File: src/rtl/wb_pkg.sv
// wb_pkg -- shared definitions for the write-back port arbiter.
//   XLEN_DEF / REGSEL_DEF : default data and register-index widths
//   PERF_W                : width of the contention counter
//   rr_next(g, n)         : modulo-n successor of g, used to advance the
//                           round-robin pointer past the last winner
package wb_pkg;

    localparam int XLEN_DEF   = 32;
    localparam int REGSEL_DEF = 5;
    localparam int PERF_W     = 16;

    function automatic int rr_next(input int g, input int n);
        return (g + 1 >= n) ? 0 : g + 1;
    endfunction

endpackage

File: src/rtl/wb_arbiter_rr_pick.sv
// rr_pick -- combinational rotating-priority picker.
//   req_i     : eligible request vector
//   ptr_i     : index of the highest-priority requester
//   gnt_oh_o  : one-hot grant (all zero when nothing is eligible)
//   gnt_idx_o : binary index of the granted requester
//   gnt_any_o : some requester was granted
module rr_pick
    import wb_pkg::*;
#(
    parameter int NREQ  = 3,
    parameter int PTR_W = $clog2(NREQ)
) (
    input  logic [NREQ-1:0]  req_i,
    input  logic [PTR_W-1:0] ptr_i,
    output logic [NREQ-1:0]  gnt_oh_o,
    output logic [PTR_W-1:0] gnt_idx_o,
    output logic             gnt_any_o
);

    // Walk the requesters starting at ptr and stop at the first one set.
    always_comb begin
        int idx;
        idx       = 0;
        gnt_oh_o  = '0;
        gnt_idx_o = '0;
        gnt_any_o = 1'b0;
        for (int k = 0; k < NREQ; k++) begin
            if (!gnt_any_o) begin
                idx = (int'(ptr_i) + k) % NREQ;
                if (req_i[PTR_W'(idx)]) begin
                    gnt_any_o               = 1'b1;
                    gnt_oh_o[PTR_W'(idx)]   = 1'b1;
                    gnt_idx_o               = PTR_W'(idx);
                end
            end
        end
    end

endmodule

File: src/rtl/wb_arbiter.sv
// wb_arbiter -- round-robin arbiter for the shared register-file write port
// and scoreboard release strobe.
//   clk, rst          : clock, synchronous active-high reset
//   req_valid/ready   : per-requester handshake (ready is combinational)
//   req_rd, req_data  : per-requester destination register and write data
//   we, rdwbs, wdata  : registered write port, one cycle after the grant
//   perf_wait         : saturating count of cycles with a refused request
// Build option WB_ARB_X0_FILTER_EN: requests to x0 are acknowledged at once
// without arbitrating, writing, moving the pointer or counting contention.
module wb_arbiter
    import wb_pkg::*;
#(
    parameter int NREQ   = 3,
    parameter int XLEN   = XLEN_DEF,
    parameter int REGSEL = REGSEL_DEF
) (
    input  logic                   clk,
    input  logic                   rst,
    input  logic [NREQ-1:0]        req_valid,
    input  logic [NREQ*REGSEL-1:0] req_rd,
    input  logic [NREQ*XLEN-1:0]   req_data,
    output logic [NREQ-1:0]        req_ready,
    output logic                   we,
    output logic [REGSEL-1:0]      rdwbs,
    output logic [XLEN-1:0]        wdata,
    output logic [PERF_W-1:0]      perf_wait
);

    localparam int PTR_W = $clog2(NREQ);

    logic [REGSEL-1:0] rd_arr   [NREQ];
    logic [XLEN-1:0]   data_arr [NREQ];
    logic [NREQ-1:0]   elig;
    logic [NREQ-1:0]   x0_ack;
    logic [NREQ-1:0]   gnt_oh;
    logic [PTR_W-1:0]  gnt_idx;
    logic              gnt_any;
    logic              grant;
    logic [3:0]        n_elig;
    logic              contend;

    logic [PTR_W-1:0]  ptr_q,   ptr_d;
    logic              we_q,    we_d;
    logic [REGSEL-1:0] rdwbs_q, rdwbs_d;
    logic [XLEN-1:0]   wdata_q, wdata_d;
    logic [PERF_W-1:0] perf_q,  perf_d;

    always_comb begin
        for (int i = 0; i < NREQ; i++) begin
            rd_arr[i]   = req_rd[i*REGSEL +: REGSEL];
            data_arr[i] = req_data[i*XLEN +: XLEN];
        end
    end

`ifdef WB_ARB_X0_FILTER_EN
    always_comb begin
        for (int i = 0; i < NREQ; i++) begin
            elig[i]   = req_valid[i] && (rd_arr[i] != '0);
            x0_ack[i] = req_valid[i] && (rd_arr[i] == '0);
        end
    end
`else
    assign elig   = req_valid;
    assign x0_ack = '0;
`endif

    rr_pick #(
        .NREQ  (NREQ),
        .PTR_W (PTR_W)
    ) u_pick (
        .req_i     (elig),
        .ptr_i     (ptr_q),
        .gnt_oh_o  (gnt_oh),
        .gnt_idx_o (gnt_idx),
        .gnt_any_o (gnt_any)
    );

    // Nothing is accepted in a reset cycle, so the requester keeps it pending.
    assign grant     = gnt_any && !rst;
    assign req_ready = rst ? '0 : (gnt_oh | x0_ack);

    always_comb begin
        n_elig = '0;
        for (int i = 0; i < NREQ; i++) begin
            n_elig = n_elig + 4'(elig[i]);
        end
    end
    assign contend = (n_elig > 4'd1);

    always_comb begin
        ptr_d   = ptr_q;
        we_d    = grant;
        rdwbs_d = rdwbs_q;
        wdata_d = wdata_q;
        perf_d  = perf_q;
        if (grant) begin
            ptr_d   = PTR_W'(rr_next(int'(gnt_idx), NREQ));
            rdwbs_d = rd_arr[gnt_idx];
            wdata_d = data_arr[gnt_idx];
        end
        if (contend && (perf_q != '1)) begin
            perf_d = perf_q + 16'd1;
        end
    end

    always_ff @(posedge clk) begin
        if (rst) begin
            ptr_q   <= '0;
            we_q    <= 1'b0;
            rdwbs_q <= '0;
            wdata_q <= '0;
            perf_q  <= '0;
        end else begin
            ptr_q   <= ptr_d;
            we_q    <= we_d;
            rdwbs_q <= rdwbs_d;
            wdata_q <= wdata_d;
            perf_q  <= perf_d;
        end
    end

    assign we        = we_q;
    assign rdwbs     = rdwbs_q;
    assign wdata     = wdata_q;
    assign perf_wait = perf_q;

endmodule

File: config.mk
export PLATFORM = ihp-sg13g2
export DESIGN_NAME = wb_arbiter
export DESIGN_NICKNAME = d
export VERILOG_FILES = /design/src/rtl/wb_pkg.sv /design/src/rtl/wb_arbiter_rr_pick.sv /design/src/rtl/wb_arbiter.sv
export SDC_FILE = /design/constraint.sdc
export NUM_CORES = 1
export LEC_CHECK = 0
export BUFFER_PORTS_ARGS = -buffer_cell sg13g2_buf_2
export CORE_MARGIN = 24
export CORE_UTILIZATION = 52
export DETAILED_ROUTE_END_ITERATION = 16
export PLACE_DENSITY = 0.8
export SLEW_MARGIN = 10
export SYNTH_ARGS = -nofsm -noshare
export SYNTH_HDL_FRONTEND = slang
export SYNTH_SLANG_ARGS = --single-unit
File: constraint.sdc
create_clock -name clk -period 1.2 [get_ports clk]
set_input_delay 0.06 -clock clk [delete_from_list [all_inputs] [get_ports clk]]
set_output_delay 0.06 -clock clk [all_outputs]
set_load 0.05 [all_outputs]
File: ihp-sg13g2_excerpts/config.mk
# Some lines of ihp-sg13g2/config.mk
# The design's config.mk overrides what is set with ?=.
export DONT_USE_CELLS += \
sg13g2_lgcp_1 \
sg13g2_sighold \
sg13g2_slgcp_1 \
sg13g2_dfrbp_2
export IO_PLACER_V ?= Metal2
export IO_PLACER_H ?= Metal3
export CORE_MARGIN ?= 17.5
export PLACE_DENSITY ?= 0.65
export MIN_ROUTING_LAYER    ?= Metal2
export MAX_ROUTING_LAYER    ?= Metal5
File: ihp-sg13g2_excerpts/tech.lef
# Some lines of ihp-sg13g2/lef/sg13g2_tech.lef
LAYER Metal1
  TYPE ROUTING ;
  DIRECTION HORIZONTAL ;
  PITCH 0.42 ;
  WIDTH 0.16 ;
END Metal1
LAYER Metal2
  TYPE ROUTING ;
  DIRECTION VERTICAL ;
  PITCH 0.48 ;
  WIDTH 0.20 ;
END Metal2
LAYER Metal3
  TYPE ROUTING ;
  DIRECTION HORIZONTAL ;
  PITCH 0.42 ;
  WIDTH 0.20 ;
END Metal3
LAYER Metal4
  TYPE ROUTING ;
  DIRECTION VERTICAL ;
  PITCH 0.48 ;
  WIDTH 0.20 ;
END Metal4
LAYER Metal5
  TYPE ROUTING ;
  DIRECTION HORIZONTAL ;
  PITCH 0.42 ;
  WIDTH 0.20 ;
END Metal5
# Some lines of ihp-sg13g2/lef/sg13g2_stdcell.lef
SITE CoreSite
  CLASS CORE ;
  SIZE 0.48 BY 3.78 ;
END CoreSite
File: ihp-sg13g2_excerpts/setRC.tcl
# Some lines of ihp-sg13g2/setRC.tcl
# Resistance in kohm and capacitance in pF, per um of wire. Final timing uses extracted values instead.
set_layer_rc -layer Metal2 -resistance 2.53519E-03 -capacitance 1.69121E-04
set_layer_rc -layer Metal3 -resistance 1.54329E-03 -capacitance 1.82832E-04
set_layer_rc -layer Metal4 -resistance 6.31424E-04 -capacitance 1.66454E-04
set_layer_rc -layer Metal5 -resistance 6.84051E-04 -capacitance 8.57431E-05
set_wire_rc -signal -resistance 2.07259E-03 -capacitance 1.73072E-04
set_wire_rc -clock -resistance 2.48603E-03 -capacitance 1.44812E-04
File: ihp-sg13g2_excerpts/cells.lib
/* An excerpt, not the whole library; the values are those that the flow read. Cells: for some kinds
   of gate, the type with the most instances after synthesis of run 1. It also covers part of the
   worst setup path after layout of run 1. Some of that path's arcs have their delay table, in full.
   Where several tables fit an arc's edges, the slowest sets its delay; tables that set no delay on
   this path are left out. Other cells, attributes and tables are omitted. */
/* ihp-sg13g2/lib/sg13g2_stdcell_typ_1p20V_25C.lib */
library (sg13g2_stdcell_typ_1p20V_25C) {
  delay_model : table_lookup;
  capacitive_load_unit (1,pf);
  leakage_power_unit : "1pW";
  time_unit : "1ns";
  voltage_unit : "1V";
  nom_temperature : 25;
  nom_voltage : 1.2;
  operating_conditions (sg13g2_stdcell_typ_1p20V_25C) {
    process : 1;
    temperature : 25;
    voltage : 1.2;
  }
  lu_table_template (TIMING_DELAY_7x7ds1) {
    variable_1 : input_net_transition;
    variable_2 : total_output_net_capacitance;
  }
  cell (sg13g2_a21o_1) {
    area : 12.7008;
    pin (X) {
      direction : "output";
      function : "((A1*A2)+B1)";
      timing () {
        related_pin : "A1";
        timing_sense : positive_unate;
        timing_type : combinational;
        when : "!B1";
        cell_fall (TIMING_DELAY_7x7ds1) {
          index_1 ("0.0186, 0.0966, 0.174, 0.3294, 0.6408, 1.263, 2.5074");
          index_2 ("0.001, 0.0234, 0.039, 0.0648, 0.108, 0.18, 0.3");
          values ( \
            "0.0920313, 0.15567, 0.191379, 0.249237, 0.345431, 0.50541, 0.771917", \
            "0.121914, 0.18623, 0.222115, 0.27992, 0.376049, 0.536137, 0.802504", \
            "0.142003, 0.208081, 0.244239, 0.302252, 0.39852, 0.558587, 0.824769", \
            "0.171254, 0.24099, 0.277612, 0.336056, 0.432499, 0.592608, 0.85904", \
            "0.209216, 0.28636, 0.324124, 0.382978, 0.479533, 0.63979, 0.906487", \
            "0.254496, 0.345753, 0.386177, 0.447115, 0.543385, 0.703412, 0.970003", \
            "0.310362, 0.422948, 0.468375, 0.53322, 0.633791, 0.795325, 1.06228" \
          );
        }
      }
    }
    pin (A1) {
      direction : "input";
      capacitance : 0.00271758;
      rise_capacitance : 0.00270998;
      fall_capacitance : 0.00272519;
    }
    pin (A2) {
      direction : "input";
      capacitance : 0.00280734;
      rise_capacitance : 0.00285139;
      fall_capacitance : 0.00276328;
    }
    pin (B1) {
      direction : "input";
      capacitance : 0.00263163;
      rise_capacitance : 0.00269596;
      fall_capacitance : 0.00256731;
    }
  }
  cell (sg13g2_a21oi_1) {
    area : 9.072;
    cell_leakage_power : 114.477;
    pin (Y) {
      direction : "output";
      function : "!((A1*A2)+B1)";
    }
    pin (A1) {
      direction : "input";
      capacitance : 0.00301392;
      rise_capacitance : 0.00298592;
      fall_capacitance : 0.00304192;
    }
    pin (A2) {
      direction : "input";
      capacitance : 0.00304949;
      rise_capacitance : 0.00309582;
      fall_capacitance : 0.00300316;
    }
    pin (B1) {
      direction : "input";
      capacitance : 0.00287829;
      rise_capacitance : 0.0029488;
      fall_capacitance : 0.00280779;
    }
  }
  cell (sg13g2_buf_2) {
    area : 9.072;
    pin (X) {
      direction : "output";
      function : "A";
      timing () {
        related_pin : "A";
        timing_sense : positive_unate;
        timing_type : combinational;
        cell_fall (TIMING_DELAY_7x7ds1) {
          index_1 ("0.0186, 0.0966, 0.174, 0.3294, 0.6408, 1.263, 2.5074");
          index_2 ("0.001, 0.0468, 0.078, 0.1296, 0.216, 0.36, 0.6");
          values ( \
            "0.0610477, 0.122568, 0.157706, 0.215185, 0.311077, 0.470558, 0.736255", \
            "0.0973287, 0.160149, 0.195372, 0.252816, 0.348678, 0.508213, 0.773823", \
            "0.121182, 0.185907, 0.221283, 0.278717, 0.374545, 0.533945, 0.799671", \
            "0.154834, 0.224317, 0.259635, 0.317004, 0.4127, 0.572011, 0.837483", \
            "0.200369, 0.278554, 0.314848, 0.371552, 0.466412, 0.625818, 0.890958", \
            "0.25536, 0.348347, 0.386094, 0.442896, 0.537948, 0.696205, 0.961124", \
            "0.323575, 0.436744, 0.478766, 0.539276, 0.635419, 0.794093, 1.05872" \
          );
        }
      }
    }
    pin (A) {
      direction : "input";
      capacitance : 0.00261926;
      rise_capacitance : 0.002663;
      fall_capacitance : 0.00257552;
    }
  }
  cell (sg13g2_dfrbpq_1) {
    area : 48.9888;
    cell_leakage_power : 510.516;
    pin (Q) {
      direction : "output";
      function : "IQ";
    }
    pin (CLK) {
      direction : "input";
      capacitance : 0.00276968;
      rise_capacitance : 0.00296935;
      fall_capacitance : 0.00253673;
    }
    pin (D) {
      direction : "input";
      capacitance : 0.00141962;
      rise_capacitance : 0.00140953;
      fall_capacitance : 0.00142972;
    }
    pin (RESET_B) {
      direction : "input";
      capacitance : 0.00508666;
      rise_capacitance : 0.00509659;
      fall_capacitance : 0.00507838;
    }
    ff (IQ,IQN) {
      clear : "RESET_B'";
      clocked_on : "CLK";
      next_state : "D";
    }
  }
  cell (sg13g2_dfrbpq_2) {
    area : 50.8032;
    pin (Q) {
      direction : "output";
      function : "IQ";
      timing () {
        related_pin : "CLK";
        timing_sense : non_unate;
        timing_type : rising_edge;
        cell_fall (TIMING_DELAY_7x7ds1) {
          index_1 ("0.0186, 0.0966, 0.174, 0.3294, 0.6408, 1.263, 2.5074");
          index_2 ("0.001, 0.0468, 0.078, 0.1296, 0.216, 0.36, 0.6");
          values ( \
            "0.166796, 0.229169, 0.264228, 0.321604, 0.417295, 0.576601, 0.841756", \
            "0.204373, 0.266674, 0.301771, 0.359087, 0.454836, 0.614001, 0.879566", \
            "0.229688, 0.291984, 0.327085, 0.384473, 0.480137, 0.639458, 0.904642", \
            "0.266348, 0.328652, 0.363775, 0.42114, 0.516847, 0.676008, 0.941281", \
            "0.317347, 0.379652, 0.414753, 0.472102, 0.567793, 0.727, 0.992259", \
            "0.386113, 0.448498, 0.483598, 0.540978, 0.636648, 0.795895, 1.06114", \
            "0.47277, 0.535037, 0.570129, 0.627507, 0.723248, 0.882508, 1.14765" \
          );
        }
      }
    }
    pin (CLK) {
      direction : "input";
      capacitance : 0.00277906;
      rise_capacitance : 0.00297907;
      fall_capacitance : 0.00254571;
    }
    pin (D) {
      direction : "input";
      capacitance : 0.00142328;
      rise_capacitance : 0.00141333;
      fall_capacitance : 0.00143324;
    }
    pin (RESET_B) {
      direction : "input";
      capacitance : 0.00513072;
      rise_capacitance : 0.00514108;
      fall_capacitance : 0.00512209;
    }
    ff (IQ,IQN) {
      clear : "RESET_B'";
      clocked_on : "CLK";
      next_state : "D";
    }
  }
  cell (sg13g2_inv_1) {
    area : 5.4432;
    cell_leakage_power : 63.0032;
    pin (Y) {
      direction : "output";
      function : "!(A)";
    }
    pin (A) {
      direction : "input";
      capacitance : 0.00286745;
      rise_capacitance : 0.0029192;
      fall_capacitance : 0.00281571;
    }
  }
  cell (sg13g2_o21ai_1) {
    area : 9.072;
    cell_leakage_power : 126.64;
    pin (Y) {
      direction : "output";
      function : "!((A1+A2)*B1)";
    }
    pin (A1) {
      direction : "input";
      capacitance : 0.00337155;
      rise_capacitance : 0.00346418;
      fall_capacitance : 0.00327892;
    }
    pin (A2) {
      direction : "input";
      capacitance : 0.0033406;
      rise_capacitance : 0.00352754;
      fall_capacitance : 0.00315366;
    }
    pin (B1) {
      direction : "input";
      capacitance : 0.00320963;
      rise_capacitance : 0.00329962;
      fall_capacitance : 0.00311964;
    }
  }
}
Use of the excerpt's cells after synthesis of run 1
{"cell": "o21ai_1", "n": 117, "total_area_um2": 1061.4}
{"cell": "dfrbpq_1", "n": 56, "total_area_um2": 2743.4}
{"cell": "inv_1", "n": 48, "total_area_um2": 261.3}
{"cell": "a21oi_1", "n": 46, "total_area_um2": 417.3}
{"cell": "buf_2", "n": 22, "total_area_um2": 199.6}
{"cell": "a21o_1", "n": 3, "total_area_um2": 38.1}
{"cell": "other types (24)", "n": 273, "total_area_um2": 2962.9}
{"cell": "all cells", "n": 565, "total_area_um2": 7683.9}

Slew, load and delay along the final worst setup path of run 1
Extracted parasitics: loads include the wires, and delays are computed at the effective capacitance, not at the whole load.
{"block": "layout_launch", "path_kind": "reg2out", "launch_clock_arrival_ns": 0.2400}
{"cell": "dfrbpq_2", "pins": "CLK to Q", "edge_in_out": "rise to fall", "input_wire_delay_ns": 0.0000, "input_transition_ns": 0.0580, "load_pF": 0.0219, "arc_delay_ns": 0.2141, "out_arrival_ns": 0.4541}
{"cell": "a21o_1", "pins": "A1 to X", "edge_in_out": "fall to fall", "input_wire_delay_ns": 0.0002, "input_transition_ns": 0.0462, "load_pF": 0.0134, "arc_delay_ns": 0.1379, "out_arrival_ns": 0.5922}
{"cell": "buf_2", "pins": "A to X", "edge_in_out": "fall to fall", "input_wire_delay_ns": 0.0001, "input_transition_ns": 0.0572, "load_pF": 0.0107, "arc_delay_ns": 0.0922, "out_arrival_ns": 0.6844}
{"cell": "a221oi_1", "pins": "B2 to Y", "edge_in_out": "fall to rise", "input_wire_delay_ns": 0.0002, "input_transition_ns": 0.0299, "load_pF": 0.0105, "arc_delay_ns": 0.1966, "out_arrival_ns": 0.8812}
{"cell": "buf_4", "pins": "A to X", "edge_in_out": "rise to rise", "input_wire_delay_ns": 0.0002, "input_transition_ns": 0.1925, "load_pF": 0.0576, "arc_delay_ns": 0.1953, "out_arrival_ns": 1.0767}
{"block": "layout_path_end", "t_arrival_ns": 1.0780, "t_required_ns": 1.1400, "setup_slack_ns": 0.0620}

==> metrics, run 1 <==
final worst setup slack 62.1 ps; Routed Metal3 length 9850 µm; max_slew headroom roughly nine tenths; WL Metal4 937 µm; period utilization a little over nine tenths; number of global-route vias before repair 5085; number of fill cells 727; status completed; dpl hpwl 18100 µm; count of nets after finishing 963; core footprint between 0.01 and 0.015 mm²; initial antenna violation count 0; max-fanout violation count 0; critical path data arrival time between 1000 and 1500 ps; Synth top cells by count o21ai_1, dfrbpq_1, inv_1; pre-CTS setup slack -21.0 ps; clock sink count 56; Site Rows 31; IO Pins 173; Tightest Pin Transition 246 ps; Final Critical Period 1140 ps; clock skew 10.8 ps; Final Wtd Congestion 0.572; FF-to-FF End wdata[28]; top post-synthesis cells by area dfrbpq_1, o21ai_1, a221oi_1; syn avg cell area 13.6 µm²; wire length per cell roughly 25 µm; warning count from the yosys run 1; crit path kind flop to output port; overall routing resource usage 9.99%; CTS Buffer Depth 2; largest net degree at the start of global routing 9; number of max-cap violations 0; clock root cell buf_4; # diodes 0; pwr dens between 400 and 500 mW/mm²; switching power as a share of total power 24.5%; final hold violation count 0; Vias/cell 5.85; net switching power figure 0.00111 W; grt total ovfl 0; Num CTS Buffers 9; CTS tree done; IO Port Bufs about 170; r2r setup slk 80 ps; post-synth top area cell dfrbpq_1; Critical Path Fanout Max 6; First-pass DRT Iterations 5; synthesized cell area 0.00768 mm²; maximum vdd drop 0.0133 V; part of the power in registers 60.6%; tap cells 0; critical path endpoint category output port; post-synthesis mux area share 0.945%; Required @ worst endpoint about 1100 ps; Final Max Slew Viols 0; Clock Latency Late Sink 240 ps; Die Wd around 170 µm; simple-gate share of the synthesized area 23.6%; via count approximately 5000; Compound-Gate Fraction of Synth Area 27.6%; min-delay src req_data[80]; CP Launch Type flop; worst min-delay path category input pin to flop; die area 0.0288 mm²; r2r startpoint ptr_q[1]; hold slack 41.7 ps; Initial Util around 54%; Worst-path clk slew 60 ps; Routed Metal2 length 10800 µm; first-pass GRT wire length around 33000 µm; R2R depth 6; Starting DRT DRC Count roughly 520; synthesis-stage register bit count 56; Synth Flop Type dfrbpq_1; fmax roughly 0.88 GHz; remaining antenna violation count 0; Die Span Y approximately 170 µm; share of layout cells above drive strength 1 26.4%; unrepaired setup endpoints after global routing yes; DRC viols 0; drt total wl 21500 µm; synthesis-to-layout area growth 32.1%; register area share after synthesis 35.7%; Worst Hold Path Cells 4; Cells after Synth 565; H-Tree Level Count 3; Hold Path End wdata[16]; most common cell in the netlist o21ai_1; combinational share of power a little under a quarter; clock network power share 16.9%; largest family of logic cells by synthesized area compound AO/OA/AOI/OAI gates; share of Yosys cell area claimed by the top area cell type a little over a third; Final setup viols 0; post-synthesis xor/xnor area fraction 0%; P_int 0.00342 W; Static Leak about 310 nW; Distinct cells, synth 30
[timing repair]
item / CTS / global route
setup buffers: 0 / 4
setup endpoints to repair: 0 / 27
gates resized for setup: 0 / 10
endpoints found under the hold margin: 1 / 0
hold buffers: 1 / 0
[layout by cell type, fill, tap and decap left out, types with 3 or more instances in the layout]
cell type	count
dfrbpq_2	4
and4_1	6
and3_1	40
tiehi	56
nand3_1	5
inv_1	48
nand4_1	10
nand2_1	40
nor2_1	11
o21ai_1	117
buf_4	15
a21oi_1	46
buf_2	195
nor2b_1	6
buf_1	80
mux2_1	4
a221oi_1	41
or2_1	4
nand2b_1	40
dfrbpq_1	52
nor3_1	9
a21o_1	3
buf_8	5
[sequential cells by signal (all words and copies together), names as in the netlist]
signal and count:
perf_wait 16, ptr_q 2, rdwbs 5, wdata 32, we 1
[routing by layer]
metal | GRT usage [%] | share of wire (%) | vias to the layer above
Metal1 | - | - | 2553
Metal2 | 24.9 | 50 | 2217
Metal3 | 16.0 | 46 | 211
Metal4 | 0 | 4.3 | 3
Metal5 | 0 | 0.028 | -
[cell families (layout without fill, tap and decap cells)]
family                 Yosys count  count (layout)
flip-flops                      56              56
other                            2              57
buffers and inverters          112             344
AO/OA/AOI/OAI                  208             208
multiplexers                     4               4
AND/OR/NAND/NOR                183             183
[area by class of cell]
class	count	area [µm²]	share of cell area (%)
clock buffers	16	181	1.79
inverters	48	261	2.57
multi-input cells	395	4020	39.6
flip-flops and latches	56	2750	27.1
tie cells	57	414	4.08
repair buffers	280	2520	24.8
[power groups by stage]
stage                     logic [W]  clock network (W)  registers [W]
final                       0.00102           0.000763        0.00274
after global routing        0.00110           0.000850        0.00275
after CTS                   0.00101           0.000792        0.00274
after detailed placement    0.00100                  0        0.00278
after global placement     0.000984                  0        0.00277
after floorplan            0.000443                  0        0.00296
[worst max-delay path by stage]
stage | startpoint | to | cells past startpoint
after detailed placement | req_valid[0] | wdata[27] | 9
after global routing | ptr_q[1] | req_ready[1] | 4
final | ptr_q[1] | req_ready[1] | 4
after CTS | ptr_q[1] | req_ready[1] | 4
after global placement | ptr_q[1] | wdata[0] | 6
after floorplan | perf_wait[3] | perf_wait[10] | 5
[per-stage QoR]
| step | util, % | instances | total power, W | cell area, µm² | TNS [ps] |
|---|---|---|---|---|---|
| floorplan | - | 620 | 0.00340 | 8100 | -9.65 |
| global placement | 69.5 | 830 | 0.00376 | 9890 | 0 |
| detailed placement | 69.6 | 831 | 0.00378 | 9900 | -91.5 |
| CTS | 70.9 | 848 | 0.00454 | 10100 | 0 |
| global route | 71.3 | 852 | 0.00470 | 10100 | -49.2 |
| finish | 71.3 | 852 | 0.00453 | 10100 | 0 |
[worst max-delay path: stages, from the launching register on]
cell      delay [ps]
dfrbpq_2         210
a21o_1           140
buf_2             90
a221oi_1         200
buf_4            200
Power figures use the tool's default switching activity.
==> run 2: changes to the inputs <==
--- a/config.mk
+++ b/config.mk
@@ -7,9 +7,10 @@
 export LEC_CHECK = 0
 export BUFFER_PORTS_ARGS = -buffer_cell sg13g2_buf_2
 export CORE_MARGIN = 24
-export CORE_UTILIZATION = 52
+export CORE_UTILIZATION = 48
+export CTS_BUF_LIST = sg13g2_buf_8
 export DETAILED_ROUTE_END_ITERATION = 16
-export PLACE_DENSITY = 0.8
+export PLACE_DENSITY = 0.78
 export SLEW_MARGIN = 10
 export SYNTH_ARGS = -nofsm -noshare
 export SYNTH_HDL_FRONTEND = slang
==> constraint.sdc (replaced) <==
create_clock -name clk -period 0.95 [get_ports clk]
set_input_delay 0.0475 -clock clk [delete_from_list [all_inputs] [get_ports clk]]
set_output_delay 0.0475 -clock clk [all_outputs]
set_load 0.05 [all_outputs]
==> run 2 against run 1 <==
The run now ends with setup timing unresolved. Wire length up 8.6%. Register-to-register slack worse by 260 ps. Non-clock buffer count increased by 53. Critical path depth is 3 higher. Critical path type is now flop to flop. Critical endpoint is now perf_wait[8]. Largest cell class unchanged.
==> metrics, run 2 (synthesis gave the netlist of run 1 again) <==
hold slack 99.5 ps (+57.7 ps); Num CTS Buffers 9 (unchanged); number of global-route vias before repair 5258 (+3.4%); # diodes 0 (unchanged); clock skew 2.48 ps (-8.30 ps); max-fanout violation count 0 (unchanged); wire length per cell 25.9 µm (+2.3%); synthesis-to-layout area growth 50.1%; pwr dens 552 mW/mm² (+24%); CTS tree done; share of layout cells above drive strength 1 32.9% (+6.5 points); critical path data arrival time 1180 ps (+100 ps); delay of the slowest critical-path stage 180 ps (-30 ps); final design utilization 75.5% (+4.2 points); DRC viols 0 (unchanged); Tightest Pin Transition 207 ps (-38.5 ps); Critical Path Most Common Cell buf_1; most common cell after layout, fill and taps aside buf_2; Site Rows 32 (+3.2%); Placed Cells 869 (+4.6%); Final Critical Period 1130 ps; Starting DRT DRC Count 504 (-3.6%); via count 5286 (+6.1%); critical path endpoint category flop; Final setup viols 55 (+55); Final Non-Filler Cells 905 (+6.2%); most frequent cells in the layout buf_2, o21ai_1, buf_1; first-pass GRT wire length 35900 µm (+8.7%); Initial Util 50.3% (-3.7 points); IO Pins 173 (unchanged); die area 0.0305 mm² (+5.9%); number of fill cells 700 (-3.7%); max_slew headroom 91.7% (+1.5 points); maximum vdd drop 0.0112 V (-16%); First-pass DRT Iterations 6 (+1); core footprint 0.0153 mm² (+7.3%); overall routing resource usage 10.1% (+0.15 points); count of nets after finishing 1016 (+5.5%); Vias/cell 5.84 (-0.15%); Final Wtd Congestion 0.571 (-0.12%); drt total wl 23400 µm (+8.6%); CTS Buffer Depth 2 (unchanged); dpl hpwl 19200 µm (+6.2%); setup_tns -5330 ps (-5330 ps); Critical Path Fanout Max 5 (-1); clock sink count 56 (unchanged); failing checks setup timing; status finished with violations; Worst-path clk slew 30 ps (-30 ps); CP Launch Type flop; Final Max Slew Viols 0 (unchanged); Largest register FFs 32 (unchanged); worst min-delay path category input pin to flop; clock root cell buf_8; period utilization 119%; IO Port Bufs 171 (unchanged); Required @ worst endpoint 1000 ps (-140 ps); fmax 0.884 GHz; Clock Latency Late Sink 180 ps (-60 ps); crit path max-delay cell type dfrbpq_2; number of max-cap violations 0 (unchanged); Multi-input gate area 0.00410 mm² (+1.9%); final hold violation count 0 (unchanged); Static Leak 330 nW (+5.9%); final worst setup slack -181 ps (-243 ps); Die Wd 175 µm (+2.9%); unrepaired setup endpoints after global routing yes; tap cells 0 (unchanged); initial antenna violation count 0 (unchanged); Reg area 0.00278 mm² (+0.92%); remaining antenna violation count 0 (unchanged); H-Tree Level Count 3 (unchanged); largest net degree at the start of global routing 9 (unchanged); Die Span Y 175 µm (+2.9%); crit path cell chain buf_2 > nand4_1 > buf_1 > nor4_2 > buf_1 > a21oi_2 > nor3_2; pre-CTS setup slack -160 ps (-139 ps); crit path kind flop to flop; grt total ovfl 0 (unchanged)
-- run 2: changes by cell type in the layout (fill, tap and decap cells not counted), sizes merged --
cell,delta
inv,+7
dlygate4sd3,-1
buf,+47
-- run 2: area by class of cell --
cell class              count  share of cell area (%)
clock buffers               9                    1.84
repair buffers            333                    32.4
inverters                  48                    2.27
multi-input cells         395                    35.5
flip-flops and latches     56                    24.1
tie cells                  57                    3.59
clock inverters             7                   0.330
-- run 2: worst max-delay path: cells and delay by family, from the launching register on --
kind | cells | cell delay (ps)
flops | 1 | 180
compound gates | 1 | 60
simple gates | 3 | 430
buf+inv | 3 | 330
-- run 2: routing by layer --
| layer | routed length, µm | up-vias | GRT usage [%] |
|---|---|---|---|
| Metal1 | - | 2671 | - |
| Metal5 | 26 | - | 0 |
| Metal4 | 1360 | 5 | 0.753 |
| Metal2 | 12300 | 2378 | 26.2 |
| Metal3 | 9690 | 232 | 14.9 |
-- run 2: final timing paths --
check / from / to / slack, ps / cells past startpoint
setup / recovery: perf_wait[0] / perf_wait[8] / -180 / 7
hold / removal: req_data[64] / wdata[0] / 100 / 4
setup reg to reg: perf_wait[0] / perf_wait[8] / -180 / 7
hold reg to reg: perf_wait[8] / perf_wait[8] / 310 / 2
-- run 2: stage by stage --
stage          instance area [µm²]  total power (W)
3_3_place_gp                 10600          0.00487
4_1_cts                      11300          0.00632
2_1_floorplan                 8200          0.00432
3_5_place_dp                 10600          0.00491
5_1_grt                      11500          0.00660
6_report                     11500          0.00636
-- run 2: repair_timing --
action / 4_1_cts / 5_1_grt
endpoints found under the setup margin: 54 / 56
resized for setup: 37 / 19
setup buffers: 17 / 11
hold buffers: 0 / 0
pin swaps: 48 / 39
-- run 2: report_power, final --
group          internal, W  switching (W)
combinational     0.000722       0.000840
clock             0.000721       0.000608
sequential         0.00339      0.0000819
==> run 3: changes to the inputs <==
--- a/config.mk
+++ b/config.mk
@@ -5,9 +5,10 @@
 export SDC_FILE = /design/constraint.sdc
 export NUM_CORES = 1
 export LEC_CHECK = 0
+export ABC_AREA = 1
 export BUFFER_PORTS_ARGS = -buffer_cell sg13g2_buf_2
 export CORE_MARGIN = 24
-export CORE_UTILIZATION = 48
+export CORE_UTILIZATION = 46
 export CTS_BUF_LIST = sg13g2_buf_8
 export DETAILED_ROUTE_END_ITERATION = 16
 export PLACE_DENSITY = 0.78
==> run 3 against run 2 <==
First-iteration DRC count decreased by 47%. Critical path depth increased by 6. Highest routed layer is now Metal4. Clock power about the same. Fmax shrank 23%. The flow still finishes with violations (setup timing). Largest power group unchanged. Die area decreased by 9.8%.
==> metrics, run 3 <==
Final Wtd Congestion 0.595 (+4.2%); Die Span Y 166 µm (-5.0%); R2R depth 13 (+6); IO Port Bufs 171 (unchanged); critical path endpoint category flop; CTS Buffer Depth 2 (unchanged); setup_tns -24670 ps (-19330 ps); Worst Hold Path Cells 3 (-1); Largest register FFs 32 (unchanged); number of global-route vias before repair 4306 (-18%); DRC viols 0 (unchanged); overall routing resource usage 9.23% (-0.90 points); most common cell after layout, fill and taps aside buf_2; Vias/cell 5.12 (-12%); H-Tree Level Count 3 (unchanged); tap cells 0 (unchanged); synthesis-stage register bit count 56 (unchanged); r2r startpoint ptr_q[1]; grt total ovfl 0 (unchanged); core footprint 0.0133 mm² (-13%); CP Launch Type flop; post-synth top area cell dfrbpq_1; clock skew 7.95 ps (+5.46 ps); Num CTS Buffers 9 (unchanged); r2r setup slk -520 ps (-340 ps); final worst setup slack -520 ps (-339 ps); clock sink count 56 (unchanged); dpl hpwl 15700 µm (-18%); net switching power figure 0.00252 W (+64%); Distinct cells, synth 29 (-3.3%); largest net degree at the start of global routing 9 (unchanged); unrepaired setup endpoints after global routing yes; min-delay src req_data[9]; Required @ worst endpoint 1010 ps (about the same); share of layout cells above drive strength 1 35.4% (+2.5 points); FF-to-FF End rdwbs[1]; Clock Latency Late Sink 180 ps (about the same); # diodes 0 (unchanged); Starting DRT DRC Count 267 (-47%); Site Rows 30 (-6.3%); Initial Util 47.9% (-2.5 points); Synth Flop Type dfrbpq_1; max_slew headroom 90.9% (-0.79 points); delay of the slowest critical-path stage 230 ps (+50 ps); Static Leak 278 nW (-16%); number of max-cap violations 0 (unchanged); Hold Path End wdata[9]; final hold violation count 0 (unchanged); crit path kind flop to flop; syn avg cell area 12.7 µm² (-6.3%); fmax 0.680 GHz (-23%); maximum vdd drop 0.0104 V (-6.8%); period utilization 155% (+36 points); CP top delay family simple AND/OR/NAND/NOR gates; count of nets after finishing 949 (-6.6%); combinational share of power 39.4% (+15 points); most common cell in the netlist nand2_1; max-fanout violation count 0 (unchanged); part of the power in registers 44.9% (-9.7 points); pre-CTS setup slack -421 ps (-261 ps); register area share after synthesis 43.0% (+7.3 points); IO Pins 173 (unchanged); crit path cell chain buf_2 > buf_1 > nand4_1 > nand2_1 > a21oi_2 > buf_8 > nand2_2 > buf_8 > inv_8 > buf_1 > nand2b_1 > nand2_1 > nand2_1; Cells after Synth 501 (-11%); top post-synthesis cells by area dfrbpq_1, nand2_1, nand3_1; Synth top cells by count nand2_1, inv_1, nand3_1; remaining antenna violation count 0 (unchanged); Worst-path clk slew 40 ps (about the same); Final Max Slew Viols 0 (unchanged); drt total wl 20200 µm (-14%); Buf+Inv Stages, Crit Path 6 (+3); CTS tree done; failing checks setup timing; pwr dens 824 mW/mm² (+49%); First-pass DRT Iterations 4 (-2); initial antenna violation count 0 (unchanged); warning count from the yosys run 1 (unchanged); clock root cell buf_8; synthesized cell area 0.00638 mm² (-17%); Critical Path Most Common Cell nand2_1; via count 4292 (-19%); crit path max-delay cell type nand4_1; Die Wd 166 µm (-5.0%); Final Critical Period 1470 ps (+339 ps); first-pass GRT wire length 29100 µm (-19%); synthesis-to-layout area growth 60.4%; switching power as a share of total power 29.8% (+5.8 points); worst min-delay path category input pin to flop; clock network power share 15.7% (-5.2 points); number of fill cells 601 (-14%); status finished with violations; Tightest Pin Transition 227 ps (+19.9 ps); Final setup viols 57 (+3.6%); wire length per cell 24.1 µm (-6.7%); die area 0.0275 mm² (-9.8%); most frequent cells in the layout buf_2, nand2_1, inv_1; share of Yosys cell area claimed by the top area cell type 43.0% (+7.3 points); critical path data arrival time 1530 ps (+350 ps); Critical Path Fanout Max 7 (+2); P_int 0.00592 W (+22%)
## run 3: changes by cell type in the layout (fill, tap and decap cells not counted), moves of 16 or more
cell,delta
nand2_1,+45
o21ai_1,-94
a221oi_1,-41
inv_1,+29
a21oi_1,-16
and3_1,-38
a21oi_2,+22
nand3_1,+65
## run 3: stage by stage
stage | power (W) | hold WS [ps] | util [%] | cell area, µm² | instances
after global routing | 0.00879 | 53.1 | 76.8 | 10200 | 838
after floorplan | 0.00549 | 195 | - | 7030 | 556
after global placement | 0.00647 | 262 | 69.6 | 9280 | 800
after detailed placement | 0.00653 | 268 | 69.6 | 9280 | 800
final | 0.00843 | 67.3 | 76.8 | 10200 | 838
after CTS | 0.00818 | 69.6 | 74.7 | 9960 | 829
## run 3: power groups by stage
stage	registers, W	logic (W)	clock network [W]
floorplan	0.00435	0.00114	0
global placement	0.00381	0.00266	0
detailed placement	0.00382	0.00271	0
CTS	0.00379	0.00303	0.00136
global route	0.00381	0.00354	0.00144
finish	0.00378	0.00333	0.00132
## run 3: cell families after synthesis
| family | after synthesis | share of synthesized area [%] |
|---|---|---|
| flops | 56 | 43.0 |
| xor+xnor | 6 | 1.36 |
| simple gates | 252 | 33.1 |
| other cells | 2 | 0.227 |
| buf+inv | 109 | 11.3 |
| compound gates | 76 | 11.0 |
## run 3: timing repair
action / 4_1_cts / 5_1_grt
hold buffers: 0 / 0
setup endpoints to repair: 57 / 57
gates cloned: 0 / 0
gates resized for setup: 43 / 34
setup buffers: 13 / 11
pin swaps: 18 / 26
## run 3: worst reg2reg max path: stages (launching register included)
cell and delay, ps:
dfrbpq_2 200, buf_2 90, buf_1 100, nand4_1 230, nand2_1 120, a21oi_2 90, buf_8 110, nand2_2 60
buf_8 90, inv_8 30, buf_1 60, nand2b_1 40, nand2_1 70, nand2_1 50
## run 3: layout make-up
type                       count  area, µm²  area share (%)
timing repair buffer         294       3240            31.6
multi-input combinational    334       3110            30.4
sequential                    56       2750            26.9
inverter                      81        470            4.59
tie                           57        414            4.04
clock buffer                   9        212            2.07
clock inverter                 7       38.1           0.372
## run 3: routing by layer
metal	share of wire, %	track usage (%)	wire length (µm)
Metal5	0	0	0
Metal4	4.6	0.637	938
Metal3	41	13.7	8210
Metal2	55	23.8	11100
## run 3: how the worst max path moves through the flow
stage / from / to / depth (start not counted)
floorplan: perf_wait[1] / perf_wait[9] / 10
global placement: ptr_q[1] / wdata[4] / 11
CTS: ptr_q[1] / wdata[1] / 13
global route: ptr_q[1] / rdwbs[1] / 12
detailed placement: ptr_q[1] / wdata[31] / 10
finish: ptr_q[1] / rdwbs[1] / 13
